===== src/rtl/pipe_stage_reg_pkg.sv =====
// pipe_stage_reg_pkg: shared pipeline constants (PC init, NOP) and the stage state encoding
package pipe_stage_reg_pkg;

    localparam logic [31:0] PC_INIT = 32'hBFC0_0000;
    localparam logic [31:0] NOP     = 32'h0000_0000;

    // The encoding doubles as the occupancy count reported on occ.
    typedef enum logic [1:0] {
        ST_EMPTY = 2'd0,
        ST_ONE   = 2'd1,
        ST_TWO   = 2'd2
    } state_t;

endpackage


===== src/rtl/pipe_stage_reg.sv =====
// pipe_stage_reg: elastic pipeline boundary register (1- or 2-entry) with valid/ready, flush and NOP bubbles
//   cpu_clk_50M, cpu_rst        : clock, async active-high reset
//   flush                       : synchronous discard of all held entries
//   in_valid/in_ready/in_pc/in_data     : upstream handshake and entry
//   out_valid/out_ready/out_pc/out_data : downstream handshake and entry (from main only)
//   occ                         : number of held entries (0..2)
module pipe_stage_reg
    import pipe_stage_reg_pkg::*;
#(
    parameter int                PC_W     = 32,
    parameter int                DATA_W   = 32,
    parameter logic [PC_W-1:0]   PC_RST   = PC_W'(PC_INIT),
    parameter logic [DATA_W-1:0] DATA_RST = DATA_W'(NOP),
    parameter bit                SKID     = 1'b1
) (
    input  logic              cpu_clk_50M,
    input  logic              cpu_rst,
    input  logic              flush,
    input  logic              in_valid,
    output logic              in_ready,
    input  logic [PC_W-1:0]   in_pc,
    input  logic [DATA_W-1:0] in_data,
    output logic              out_valid,
    input  logic              out_ready,
    output logic [PC_W-1:0]   out_pc,
    output logic [DATA_W-1:0] out_data,
    output logic [1:0]        occ
);

    state_t              state, state_nx;
    logic                rdy_q;
    logic                acc, con, load_main, load_skid;
    logic [PC_W-1:0]     main_pc, skid_pc;
    logic [DATA_W-1:0]   main_data, skid_data;

    assign acc = in_valid && in_ready;
    assign con = out_valid && out_ready;

    // rdy_q is the registered in_ready when SKID=1; with SKID=0 it only
    // keeps in_ready low from reset until the first edge after release.
    always_ff @(posedge cpu_clk_50M or posedge cpu_rst) begin
        if (cpu_rst) begin
            state <= ST_EMPTY;
            rdy_q <= 1'b0;
        end else begin
            state <= state_nx;
            rdy_q <= SKID ? (state_nx != ST_TWO) : 1'b1;
        end
    end

    always_comb begin
        state_nx = state;
        if (flush)
            state_nx = ST_EMPTY;
        else if (state == ST_EMPTY)
            state_nx = acc ? ST_ONE : ST_EMPTY;
        else if (state == ST_ONE)
            state_nx = con ? (acc ? ST_ONE : ST_EMPTY) : ((acc && SKID) ? ST_TWO : ST_ONE);
        else
            state_nx = con ? ST_ONE : ST_TWO;
    end

    always_comb begin
        out_valid = state != ST_EMPTY;
        in_ready  = SKID ? rdy_q : rdy_q && ((state == ST_EMPTY) || out_ready);
        out_pc    = out_valid ? main_pc : PC_RST;
        out_data  = out_valid ? main_data : DATA_RST;
        occ       = state;
    end

    // Main refills from the input when it empties or drains this cycle,
    // or from skid when the stage holds two entries and one leaves.
    assign load_main = !flush && (((state == ST_EMPTY) && acc)
                               || ((state == ST_ONE) && acc && con)
                               || ((state == ST_TWO) && con));
    assign load_skid = !flush && SKID && (state == ST_ONE) && acc && !con;

    always_ff @(posedge cpu_clk_50M or posedge cpu_rst) begin
        if (cpu_rst) begin
            main_pc   <= PC_RST;
            main_data <= DATA_RST;
            skid_pc   <= '0;
            skid_data <= '0;
        end else begin
            if (load_main) begin
                main_pc   <= (state == ST_TWO) ? skid_pc : in_pc;
                main_data <= (state == ST_TWO) ? skid_data : in_data;
            end
            if (load_skid) begin
                skid_pc   <= in_pc;
                skid_data <= in_data;
            end
        end
    end

endmodule

===== config.mk =====
export PLATFORM = ihp-sg13g2
export DESIGN_NAME = pipe_stage_reg
export DESIGN_NICKNAME = d
export VERILOG_FILES = /design/src/rtl/pipe_stage_reg_pkg.sv /design/src/rtl/pipe_stage_reg.sv
export SDC_FILE = /design/constraint.sdc
export NUM_CORES = 1
export LEC_CHECK = 0
export BUFFER_PORTS_ARGS = -buffer_cell sg13g2_buf_4
export CAP_MARGIN = 30
export CELL_PAD_IN_SITES_DETAIL_PLACEMENT = 0
export CELL_PAD_IN_SITES_GLOBAL_PLACEMENT = 1
export CORE_MARGIN = 18
export CORE_UTILIZATION = 50
export CTS_BUF_LIST = sg13g2_buf_8
export DETAILED_ROUTE_END_ITERATION = 16
export PLACE_DENSITY_LB_ADDON = 0.1
export REMOVE_ABC_BUFFERS = 1
export SYNTH_ARGS = -nofsm -noshare
export SYNTH_HDL_FRONTEND = slang
export SYNTH_SLANG_ARGS = --single-unit

===== constraint.sdc =====
create_clock -name cpu_clk_50M -period 6.25 [get_ports cpu_clk_50M]
set_clock_uncertainty 0.2 [all_clocks]
set_input_delay 1.25 -clock cpu_clk_50M [delete_from_list [all_inputs] [get_ports cpu_clk_50M]]
set_output_delay 1.25 -clock cpu_clk_50M [all_outputs]
set_load 0.03 [all_outputs]

=== Word-level counts from Yosys, hierarchy flattened ===
Cells that the tools add are included.
W data, S select, Z words.

* Input port bits: 69
* Bits in registers: 131
* Output and inout port bits: 68

* Eq/ne operators: 3
* Reductions and logical operators: 16
* Muxes and demuxes: 11

{| class="wikitable"
|+ Operators with widths
! operator !! count
|-
| $mux W32 || 4
|-
| $mux W2 || 6
|-
| $logic_and A1 B1 Y1 || 10
|-
| $eq A2 B1 Y1 const B || 1
|-
| $eq A2 B2 Y1 const B || 1
|-
| $logic_not A1 Y1 || 2
|-
| $logic_not A2 Y1 || 1
|-
| $logic_or A1 B1 Y1 || 2
|-
| $ne A2 B2 Y1 const B || 1
|-
| $reduce_bool A2 Y1 || 1
|-
| $mux W1 || 1
|}

=== Longest topological paths before layout ===
Gate-level depths: netlist of run 1.

* Word-level depth: 7
* Depth in mapped cells: 8
* Mapped depth without buffers: 4

=== Worst setup path before layout of run 1 ===
Ideal clock, no wire load.

* Path kind: flip-flop to output port
* Start point: register state[0] (netlist: occ[0])
* End point: output out_pc[22]
* Arrival: 1.102 ns
* Path buffers: 3
* Data required time: 4.800 ns
* Stages on the path, launching flop included: 7
* Slack: 3.698 ns
* Cells stage by stage: dfrbpq_1 -> buf_16 -> nor2_1 -> inv_1 -> buf_1 -> buf_1 -> nand2_1

* Longest elaborated chain between the ends: 2

{| class="wikitable"
|+ RTL lines
! item !! RTL line !! RTL
|-
| start: declaration || pipe_stage_reg.sv:30 || <nowiki>state_t state, state_nx;</nowiki>
|-
| start signal: assignment || pipe_stage_reg.sv:46 || <nowiki>state <= state_nx;</nowiki>
|-
| $reduce_bool A2 Y1 || pipe_stage_reg.sv:64 || <nowiki>out_valid = state != ST_EMPTY;</nowiki>
|-
| via out_valid || pipe_stage_reg.sv:23 || <nowiki>output logic out_valid,</nowiki>
|-
| $mux W32 || pipe_stage_reg.sv:66 || <nowiki>out_pc = out_valid ? main_pc : PC_RST;</nowiki>
|-
| end: declaration || pipe_stage_reg.sv:25 || <nowiki>output logic [PC_W-1:0] out_pc,</nowiki>
|}

The timed path passes the listed nets, and every way through them passes these cells.

=== Worst setup path after layout of run 1 ===
* Start point: register state[0] (netlist: occ[0])
* End point: output out_data[31]

* Longest elaborated chain between the ends: 2

{| class="wikitable"
|+ RTL lines
! item !! RTL line !! RTL
|-
| $reduce_bool A2 Y1 || pipe_stage_reg.sv:64 ||
|-
| $mux W32 || pipe_stage_reg.sv:67 || <nowiki>out_data = out_valid ? main_data : DATA_RST;</nowiki>
|-
| end: declaration || pipe_stage_reg.sv:26 || <nowiki>output logic [DATA_W-1:0] out_data,</nowiki>
|}

Every way passes these cells.

==> summary.txt, run 1 <==
Run status
  • Outcome: finished with violations
  • Failing checks: fanout limit

Setup path
  • FF-to-FF path depth: 9
  • CP Max Fanout: 8
  • Worst path cell trace: nor2_1 -> inv_1 -> buf_1 -> buf_1 -> buf_1 -> buf_1 -> and2_1 -> buf_4
  • Most used cell along the critical path: buf_1
  • Largest stage delay on the critical path: 0.27 ns
  • Reg-to-Reg End: main_pc[11]$_DFFE_PP0P_
  • Type of origin of the critical path: flop
  • CP max-delay cell: dfrbpq_1
  • Crit path kind: flop to output pin
  • Worst Setup End Kind: output pin
  • R2r startpoint: occ[1]$_DFF_PP0_
  • CP Data Required Time: 4.80 ns
  • Reg2reg setup slack: 3.86 ns
  • Worst path arrival time: 1.71 ns

Die
  • Tap Cells: 0
  • Die area: 0.0347 mm2
  • I/O Pins: 137
  • Rows: 39
  • Die Span X: 186 um
  • Core footprint: roughly 0.022 mm2
  • Die Y: between 150 and 200 um
  • Initial Util: 0.512

Layout
  • Inserted Diodes: 0
  • Fin nets: 731
  • Layout area overhead: 25.8%
  • Share of layout cells above drive strength 1: 0.282

Route
  • Routed wl Metal4: 111 um
  • DRT iter0 DRCs: 133
  • Routed Antenna Nets: 0
  • Via-to-Cell Ratio: 5.79
  • Metal3 routed WL: between 9000 and 10000 um
  • DR DRC count: 0
  • Wire per inst: 29.8 um
  • Vias: about 3800
  • WL final: ~20000 um
  • Initial DRT Pass Iterations: 4
  • DRT Metal2 WL: roughly 10000 um

Timing
  • Max-fanout violation count: 1
  • Rel. slew slack: 0.869
  • Final period util: 0.506
  • Worst Slack Setup Final: 3.09 ns
  • RSZ-0062 raised after global routing: no
  • Final Max Slew Viols: 0
  • Final setup vio count: 0
  • Setup tns final: 0 ns
  • Final hold violations: 0
  • Peak Freq: 316 MHz
  • Min Tclk post-route: 3.16 ns
  • Worst Tran Pin Value: around 0.33 ns

Global route
  • Largest net degree at the start of global routing: 17
  • GRT Util Overall: 0.0781
  • First-pass GRT wire length: 30800 um
  • Initial antenna violation count: 0
  • Vias in the first global route: 4406
  • Grt ovf: 0

Synthesis
  • Synth warn: 1
  • Sequential element share of the synthesized area: 0.568
  • FF+latch count, synth: 131
  • Top post-synthesis cells by area: dfrbpq_1 57%, mux2_1 30%, and2_1 5.2%
  • Top FF cell, synth: dfrbpq_1
  • Commonest cells post-synth: 184 x mux2_1, 131 x dfrbpq_1, 65 x and2_1
  • Mapped cell area: approximately 0.011 mm2
  • Synth Instances: 448
  • Area leader, netlist: dfrbpq_1
  • Count leader, synth: mux2_1
  • Syn_area_per_cell: around 25 um2
  • Count of unique library cells instantiated by Yosys: 20
  • Yosys top cell area share: 0.568

CTS
  • Post-CTS sizing: 0
  • Setup Buffers After CTS: 0
  • Hold_buf cts: 0
  • Worst skew pair latency: about 0.29 ns
  • CTS HTree Levels: 5
  • Clk root buf: buf_8
  • Clk buf depth: 3
  • Clock transition at path regs: around 0.02 ns
  • CTS tree: built
  • CTS Buf Count: 49
  • Num Clock Sinks: 131

Hold path
  • Hold crit path type: flop to flop
  • Min-Delay Path Depth: 1
  • Min-delay src: main_data[4]$_DFFE_PP0P_
  • Hold path endpoint: main_data[4]$_DFFE_PP0P_

Pwr
  • Cell area power density: 188 mW/mm2
  • Final Total Pwr: around 2700 uW
  • Peak VDD IR: 0.00288 V
  • Leakage: 0.619 uW

Flow run
  • Max-cap violations: 0

Placed design
  • Routability cong.: 0.537
  • PortBufs: 136
  • Dpl ws: ~3.2 ns
  • Hpwl dp: ~15000 um
kinds of logic after synthesis:
| kind of cell | share of synthesized area |
|---|---|
| and+or+nand+nor | 0.0660 |
| buffers and inverters | 0.0594 |
| muxes | 0.295 |
| DFF | 0.568 |
| AOI/OAI and AO/OA | 0.0119 |
final cells by class:
class | count | area, um2
Clock buffer | 49 | 1160
Fill cell | 1026 | 7850
Timing Repair Buffer | 195 | 2400
Multi-Input combinational cell | 282 | 4220
Sequential cell | 131 | 6420
Inverter | 3 | 16.3
Clock inverter | 3 | 16.3
layout by cell type (no fill, tap or decap):
cell type  netlist  final
buf_1            8     59
nor2b_1          2      2
a22oi_1          1      1
and2_1          65     65
nand2b_1         2      2
nand3_1          1      1
a21oi_2          1      1
a21oi_1         10     10
dfrbpq_1       131    131
buf_4            7    136
nor2_1           1      1
nor3_1           2      2
nor2b_2          1      1
buf_8            1     49
nand2_1         10     10
mux2_1         184    184
o21ai_1          2      2
inv_1            3      6
state kept, by name, indices dropped and copies added, names as in the netlist:
name	flops
skid_data	32
main_data	32
in_ready	1
main_pc	32
skid_pc	32
occ	2
layer usage:
layer | up-vias | track usage | part of all wire
Metal5 | - | 0 | 0
Metal3 | 16 | 0.131 | 0.46
Metal1 | 2095 | - | -
Metal4 | 0 | 0 | 0.0056
Metal2 | 1726 | 0.187 | 0.53
power breakdown:
part / switching [uW] / internal (uW)
clock: 269 / 573
combinational: 140 / 211
sequential: 72.0 / 1410
total: 481 / 2190
worst max-delay path, delay by kind of cell (launching register included):
kind                   cells  cell delay [ns]
buffers and inverters      6             0.93
AND/OR/NAND/NOR            2             0.21
flip-flops                 1             0.27
worst max-delay path by stage:
stage | start | to | slack, ns | cells past startpoint
after global routing | occ[0]$_DFF_PP0_ | out_data[31] | 2.91 | 8
after floorplan | in_valid | skid_data[0]$_DFFE_PP0P_ | 2.16 | 3
after detailed placement | in_valid | main_data[15]$_DFFE_PP0P_ | 3.20 | 8
final | occ[0]$_DFF_PP0_ | out_data[31] | 3.09 | 8
after CTS | occ[0]$_DFF_PP0_ | out_data[31] | 3.05 | 8
after global placement | in_valid | main_data[9]$_DFFE_PP0P_ | 3.24 | 8
metrics by stage:
| stage | instance area (um2) | cells | hold slack [ns] | util |
|---|---|---|---|---|
| after floorplan | 10700 | 416 | 0.0982 | - |
| after global placement | 13100 | 611 | 0.107 | 0.591 |
| after detailed placement | 13100 | 611 | 0.108 | 0.591 |
| after CTS | 14200 | 663 | 0.116 | 0.644 |
| after global routing | 14200 | 663 | 0.121 | 0.644 |
| final | 14200 | 663 | 0.113 | 0.644 |
No activity file was read; power rests on OpenSTA's default activity.
==> run 2: changes to the inputs <==
- ABC_AREA: default -> 1
- CORE_UTILIZATION: 50 -> 45
- clock period: 6.25 -> 3.2 ns (I/O delays scaled with it)
==> run 2 against run 1 <==
Compared with the run above:
- the flow still finishes with violations (fanout limit)
- sequential power rose by 140%
- non-clock buffer count rose by 40
- total power rose to 2.5 times the previous value
- largest cell class unchanged
==> summary.txt, run 2 <==
Synthesis
  • Commonest cells post-synth: 134 x nand2_1, 131 x dfrbpq_1, 68 x nand2_2
  • Synth warn: 1 (unchanged)
  • Yosys top cell area share: 0.524 (-0.0439)
  • Mapped cell area: 0.0123 mm2 (+8.4%)
  • Syn_area_per_cell: 15.9 um2 (-37%)
  • Count of unique library cells instantiated by Yosys: 20 (unchanged)
  • FF+latch count, synth: 131 (unchanged)
  • Count leader, synth: nand2_1
  • Synth Instances: 769 (+72%)
  • Sequential element share of the synthesized area: 0.524 (-0.0439)
  • Top post-synthesis cells by area: dfrbpq_1 52%, nand2_1 7.9%, nand2_2 6.0%
  • Top FF cell, synth: dfrbpq_1
  • Area leader, netlist: dfrbpq_1

Timing
  • Max-fanout violation count: 1 (unchanged)
  • Final setup vio count: 0 (unchanged)
  • Rel. slew slack: 0.902 (+0.0327)
  • Final period util: 0.738
  • Worst Tran Pin Value: 0.247 ns (-0.0821 ns)
  • Worst Slack Setup Final: 0.838 ns (-2.25 ns)
  • Final hold violations: 0 (unchanged)
  • Final Max Slew Viols: 0 (unchanged)
  • Peak Freq: ~420 MHz
  • Min Tclk post-route: 2.36 ns
  • RSZ-0062 raised after global routing: no

Layout
  • Share of layout cells above drive strength 1: 0.261 (-0.0213)
  • Fillers: 1476 (+44%)
  • Inserted Diodes: 0 (unchanged)
  • Cell area after layout: 0.0152 mm2 (+7.0%)
  • Layout area overhead: 24.3%
  • Most common cell after layout, fill and taps aside: buf_4
  • Layout Cells excl Fill: 1001 (+51%)
  • Most frequent cells in the layout: 137 x buf_4, 134 x nand2_1, 131 x dfrbpq_1
  • Fin nets: 1069 (+46%)

Setup path
  • R2r startpoint: occ[1]$_DFF_PP0_
  • CP Data Required Time: 2.36 ns (-2.44 ns)
  • Worst Setup End Kind: output pin
  • CP Max Fanout: 8 (unchanged)
  • Reg2reg setup slack: 1.43 ns (-2.43 ns)
  • Type of origin of the critical path: flop
  • Worst path arrival time: 1.52 ns (-0.19 ns)
  • CP Launch Point: occ[1]$_DFF_PP0_
  • CP Capture Point: out_pc[21]
  • Crit path kind: flop to output pin
  • FF-to-FF path depth: 11 (+2)
  • Reg-to-Reg End: main_data[11]$_DFFE_PP0P_

Die
  • I/O Pins: 137 (unchanged)
  • Rows: 43 (+10%)
  • Core footprint: 0.0268 mm2 (+21%)
  • Die area: 0.0404 mm2 (+16%)
  • Tap Cells: 0 (unchanged)
  • Die Span X: 201 um (+7.9%)
  • Initial Util: 0.458 (-0.0542)
  • Die Y: 201 um (+7.9%)

Route
  • Vias: 5455 (+42%)
  • DRT iter0 DRCs: 277 (+110%)
  • WL final: 23900 um (+21%)
  • Routed Antenna Nets: 0 (unchanged)
  • Initial DRT Pass Iterations: 4 (unchanged)
  • Via-to-Cell Ratio: 5.45 (-5.8%)
  • Wire per inst: 23.8 um (-20%)
  • DR DRC count: 0 (unchanged)

CTS
  • Clock transition at path regs: 0.02 ns (about the same)
  • Post-CTS sizing: 0 (unchanged)
  • CTS Buf Count: 49 (unchanged)
  • Num Clock Sinks: 131 (unchanged)
  • Hold_buf cts: 0 (unchanged)
  • Setup Buffers After CTS: 0 (unchanged)
  • CTS HTree Levels: 5 (unchanged)
  • CTS tree: built
  • Clk buf depth: 3 (unchanged)
  • Worst skew pair latency: 0.30 ns (about the same)
  • Clk root buf: buf_8

Global route
  • Initial antenna violation count: 0 (unchanged)
  • First-pass GRT wire length: 38000 um (+23%)
  • Largest net degree at the start of global routing: 17 (unchanged)
  • Grt ovf: 0 (unchanged)
  • GRT Util Overall: 0.0804 (+0.00228)
  • Vias in the first global route: 5960 (+35%)

Placed design
  • Dpl ws: 1.03 ns (-2.18 ns)
  • PortBufs: 136 (unchanged)
  • Post-Place Cells: 949 (+55%)
  • Hpwl dp: 18900 um (+24%)
  • Routability cong.: 0.509 (-5.2%)
  • Cell Area, Placed: 0.0141 mm2 (+7.7%)

Pwr
  • Leakage: 0.834 uW (+35%)
  • Peak VDD IR: 0.0101 V (+250%)
  • Cell area power density: 442 mW/mm2 (+130%)

Flow run
  • Max-cap violations: 0 (unchanged)

Hold path
  • Hold crit path type: flop to flop

Run status
  • Outcome: finished with violations
  • Failing checks: fanout limit
run 2: changes by cell type after synthesis, moves of 62 or more:
cell     previous run  this run
nand2_1            10       134
nand2_2             0        68
nor2b_1             2        64
and2_1             65         0
mux2_1            184         9
nand3_1             1        64
run 2: worst min-delay path by stage:
stage,start,to,slack (ns),cells past startpoint
after global placement,main_pc[11]$_DFFE_PP0P_,main_pc[11]$_DFFE_PP0P_,0.07,2
after global routing,skid_pc[2]$_DFFE_PP0P_,skid_pc[2]$_DFFE_PP0P_,0.09,2
after CTS,main_pc[11]$_DFFE_PP0P_,main_pc[11]$_DFFE_PP0P_,0.09,2
final,main_data[28]$_DFFE_PP0P_,main_data[28]$_DFFE_PP0P_,0.08,2
after floorplan,main_data[26]$_DFFE_PP0P_,main_data[26]$_DFFE_PP0P_,0.06,2
after detailed placement,main_pc[21]$_DFFE_PP0P_,main_pc[21]$_DFFE_PP0P_,0.08,2
run 2: through the flow:
stage          hold WS (ns)  power, uW  utilization  TNS [ns]
6_report             0.0810       6730        0.569         0
5_1_grt              0.0948       7060        0.569         0
4_1_cts              0.0851       6790        0.569         0
3_5_place_dp         0.0776       5110        0.525         0
3_3_place_gp         0.0728       5070        0.525         0
2_1_floorplan        0.0638       4500            -    -11.98
run 2: layout make-up:
type	instances	area, um2	share of cell area
Timing Repair Buffer	235	2700	0.178
Multi-Input combinational cell	520	4580	0.301
Inverter	63	354	0.0232
Clock buffer	49	1160	0.0759
Sequential cell	131	6420	0.421
Clock inverter	3	16.3	0.00107
run 2: logic make-up (layout without fill, tap and decap cells):
| kind of cell | after synthesis | count (layout) | synth area share |
|---|---|---|---|
| and+or+nand+nor | 388 | 388 | 0.269 |
| DFF | 131 | 131 | 0.524 |
| AOI/OAI and AO/OA | 123 | 123 | 0.0911 |
| buffers and inverters | 118 | 350 | 0.102 |
| muxes | 9 | 9 | 0.0133 |
run 2: layer usage:
layer / routed length [um] / part of all wire / vias up / GRT usage
Metal1: - / - / 2994 / -
Metal2: 12600 / 0.53 / 2439 / 0.190
Metal3: 11100 / 0.47 / 22 / 0.137
Metal4: 174 / 0.0073 / 0 / 0
Metal5: 0 / 0 / - / 0
run 2: worst max-delay path, stage by stage (launching register included):
cell,delay (ns)
dfrbpq_1,0.22
inv_2,0.04
nand2_2,0.11
inv_2,0.10
buf_1,0.20
buf_1,0.20
buf_1,0.19
nor2b_1,0.07
buf_4,0.10
run 2: power by group:
part,switching (uW),internal [uW]
combinational,838,754
sequential,251,3230
clock,538,1120
total,1630,5100
==> run 3: changes to the inputs <==
- CORE_UTILIZATION: 45 -> 41
- clock period: 3.2 -> 1.97 ns (I/O delays scaled with it)
==> run 3 against run 2 <==
Compared with the run above:
- clock power rose by 62%
- via count is 2.1% higher
- clock-buffer cell count is the same
- sequential cell count unchanged
- the run still ends with fanout limit unresolved
- largest cell class unchanged
- non-clock buffer count rose by 17
- die area grew 8.0%
- worst hold slack worse by 0.043 ns
- routed wire length is 4.7% higher
- total power rose by 63%
- sequential share of layout area fell by 0.47 points
- global-route usage is 0.25 points lower
- cell count is 1.7% higher
==> summary.txt, run 3 (synthesized netlist as in run 2, its figures left out) <==
Flow run
  • Max-cap violations: 0 (unchanged)

Global route
  • Initial antenna violation count: 0 (unchanged)
  • Metal2 Track Usage GR: 0.184 (-0.00603)
  • Largest net degree at the start of global routing: 17 (unchanged)
  • First-pass GRT wire length: 39600 um (+4.4%)
  • GR peak layer: Metal2
  • Vias in the first global route: 6041 (+1.4%)
  • Grt Metal3 use: 0.133 (-0.00384)
  • GRT Util Overall: 0.0779 (-0.00251)
  • Metal4 Use GR: 0 (unchanged)
  • Grt ovf: 0 (unchanged)

Setup path
  • Type of origin of the critical path: flop
  • Worst path arrival time: 1.23 ns (-0.29 ns)
  • Crit path kind: flop to output pin
  • Worst path cell trace: inv_2 -> nand2_2 -> inv_2 -> buf_2 -> buf_2 -> nor2b_1 -> buf_4
  • Worst Setup End Kind: output pin
  • Largest stage delay on the critical path: 0.23 ns (about the same)
  • CP Data Required Time: 1.38 ns (-0.98 ns)
  • CP Max Fanout: 8 (unchanged)
  • CP max-delay cell: dfrbpq_1

Timing
  • Peak Freq: 549 MHz
  • Min Tclk post-route: 1.82 ns
  • RSZ-0062 raised after global routing: no
  • Final hold violations: 0 (unchanged)
  • Setup tns final: 0 ns (unchanged)
  • Final setup vio count: 0 (unchanged)
  • Rel. slew slack: 0.877 (-0.0243)
  • Max-fanout violation count: 1 (unchanged)
  • Hold WS: 0.0380 ns (-0.0430 ns)
  • Worst Slack Setup Final: 0.147 ns (-0.691 ns)
  • Worst Tran Pin Value: 0.307 ns (+0.0608 ns)
  • Final Max Slew Viols: 0 (unchanged)
  • Final period util: 0.925

Die
  • Die Span X: 209 um (+3.9%)
  • Die area: 0.0436 mm2 (+8.0%)
  • Die Y: 209 um (+3.9%)
  • Initial Util: 0.418 (-0.0399)
  • Rows: 45 (+4.7%)
  • Tap Cells: 0 (unchanged)
  • Core footprint: 0.0293 mm2 (+9.5%)
  • I/O Pins: 137 (unchanged)

Layout
  • Most common cell after layout, fill and taps aside: buf_4
  • Fin nets: 1086 (+1.6%)
  • Share of layout cells above drive strength 1: 0.268 (+0.00743)
  • Inserted Diodes: 0 (unchanged)
  • Cell area after layout: 0.0154 mm2 (+1.1%)
  • Layout Cells excl Fill: 1018 (+1.7%)
  • Layout area overhead: 25.7%
  • Most frequent cells in the layout: 142 x buf_4, 134 x nand2_1, 131 x dfrbpq_1

Hold path
  • Hold crit path type: primary input to flop

Placed design
  • PortBufs: 136 (unchanged)
  • Dpl ws: 0.275 ns (-0.752 ns)
  • Cell Area, Placed: 0.0142 mm2 (+1.1%)
  • Hpwl dp: 19800 um (+4.8%)
  • Post-Place Cells: 966 (+1.8%)
  • Routability cong.: 0.532 (+4.5%)

Run status
  • Outcome: finished with violations
  • Failing checks: fanout limit

CTS
  • Clock transition at path regs: 0.02 ns (about the same)
  • Clk buf depth: 3 (unchanged)
  • Setup Buffers After CTS: 0 (unchanged)
  • CTS HTree Levels: 5 (unchanged)
  • CTS tree: built
  • Clk root buf: buf_8
  • Worst skew pair latency: 0.30 ns (about the same)
  • CTS Buf Count: 49 (unchanged)
  • Num Clock Sinks: 131 (unchanged)
  • Hold_buf cts: 0 (unchanged)

Route
  • Wire per inst: 24.6 um (+2.9%)
  • Via-to-Cell Ratio: 5.47 (+0.40%)
  • DRT iter0 DRCs: 194 (-30%)
  • Initial DRT Pass Iterations: 4 (unchanged)
  • Routed Antenna Nets: 0 (unchanged)
  • Vias: 5570 (+2.1%)
  • DR DRC count: 0 (unchanged)
  • WL final: 25000 um (+4.7%)

Pwr
  • Peak VDD IR: 0.0159 V (+57%)
  • Leakage: 0.975 uW (+17%)
  • Cell area power density: 714 mW/mm2 (+61%)
## run 3: timing repair
item,4_1_cts,5_1_grt
endpoints found under the setup margin,8,36
pin swaps,0,0
resized for setup,1,5
## run 3: where the power goes
part           total (uW)  switching, uW  internal [uW]
logic                2640           1390           1250
registers            5660            412           5250
clock network        2690            870           1820
total               11000           2670           8320
## run 3: area by class of cell
class	instances	area, um2
Timing Repair Buffer	252	2880
Fill cell	1710	13900
Clock buffer	49	1160
Clock inverter	3	16.3
Multi-Input combinational cell	520	4580
Sequential cell	131	6420
Inverter	63	354
## run 3: critical path: cells and delay by family, from the launching register on
family	cells	cell delay [ns]
flops	1	0.23
simple gates	2	0.15
buf+inv	5	0.55
## run 3: worst paths after layout
| path | startpoint | to | slack [ns] | depth (start not counted) |
|---|---|---|---|---|
| setup / recovery | occ[1]$_DFF_PP0_ | out_data[7] | 0.15 | 7 |
| setup reg to reg | occ[1]$_DFF_PP0_ | main_pc[4]$_DFFE_PP0P_ | 0.30 | 10 |
| min in group asynchronous | cpu_rst | skid_data[29]$_DFFE_PP0P_ | 0.37 | 3 |
| hold / removal | flush | occ[0]$_DFF_PP0_ | 0.04 | 2 |
| hold reg to reg | main_pc[2]$_DFFE_PP0P_ | main_pc[2]$_DFFE_PP0P_ | 0.08 | 2 |
| max in group asynchronous | cpu_rst | skid_data[24]$_DFFE_PP0P_ | 0.79 | 4 |
## run 3: metal layers
layer   up-vias  wire length (um)
Metal2     2501             13100
Metal1     3039                 -
Metal3       30             11700
Metal4        0               126
Metal5        -                 0
## run 3: per-stage QoR
step	utilization	power [uW]
floorplan	-	7300
global placement	0.485	8280
detailed placement	0.485	8350
CTS	0.525	11100
global route	0.525	11500
finish	0.525	11000
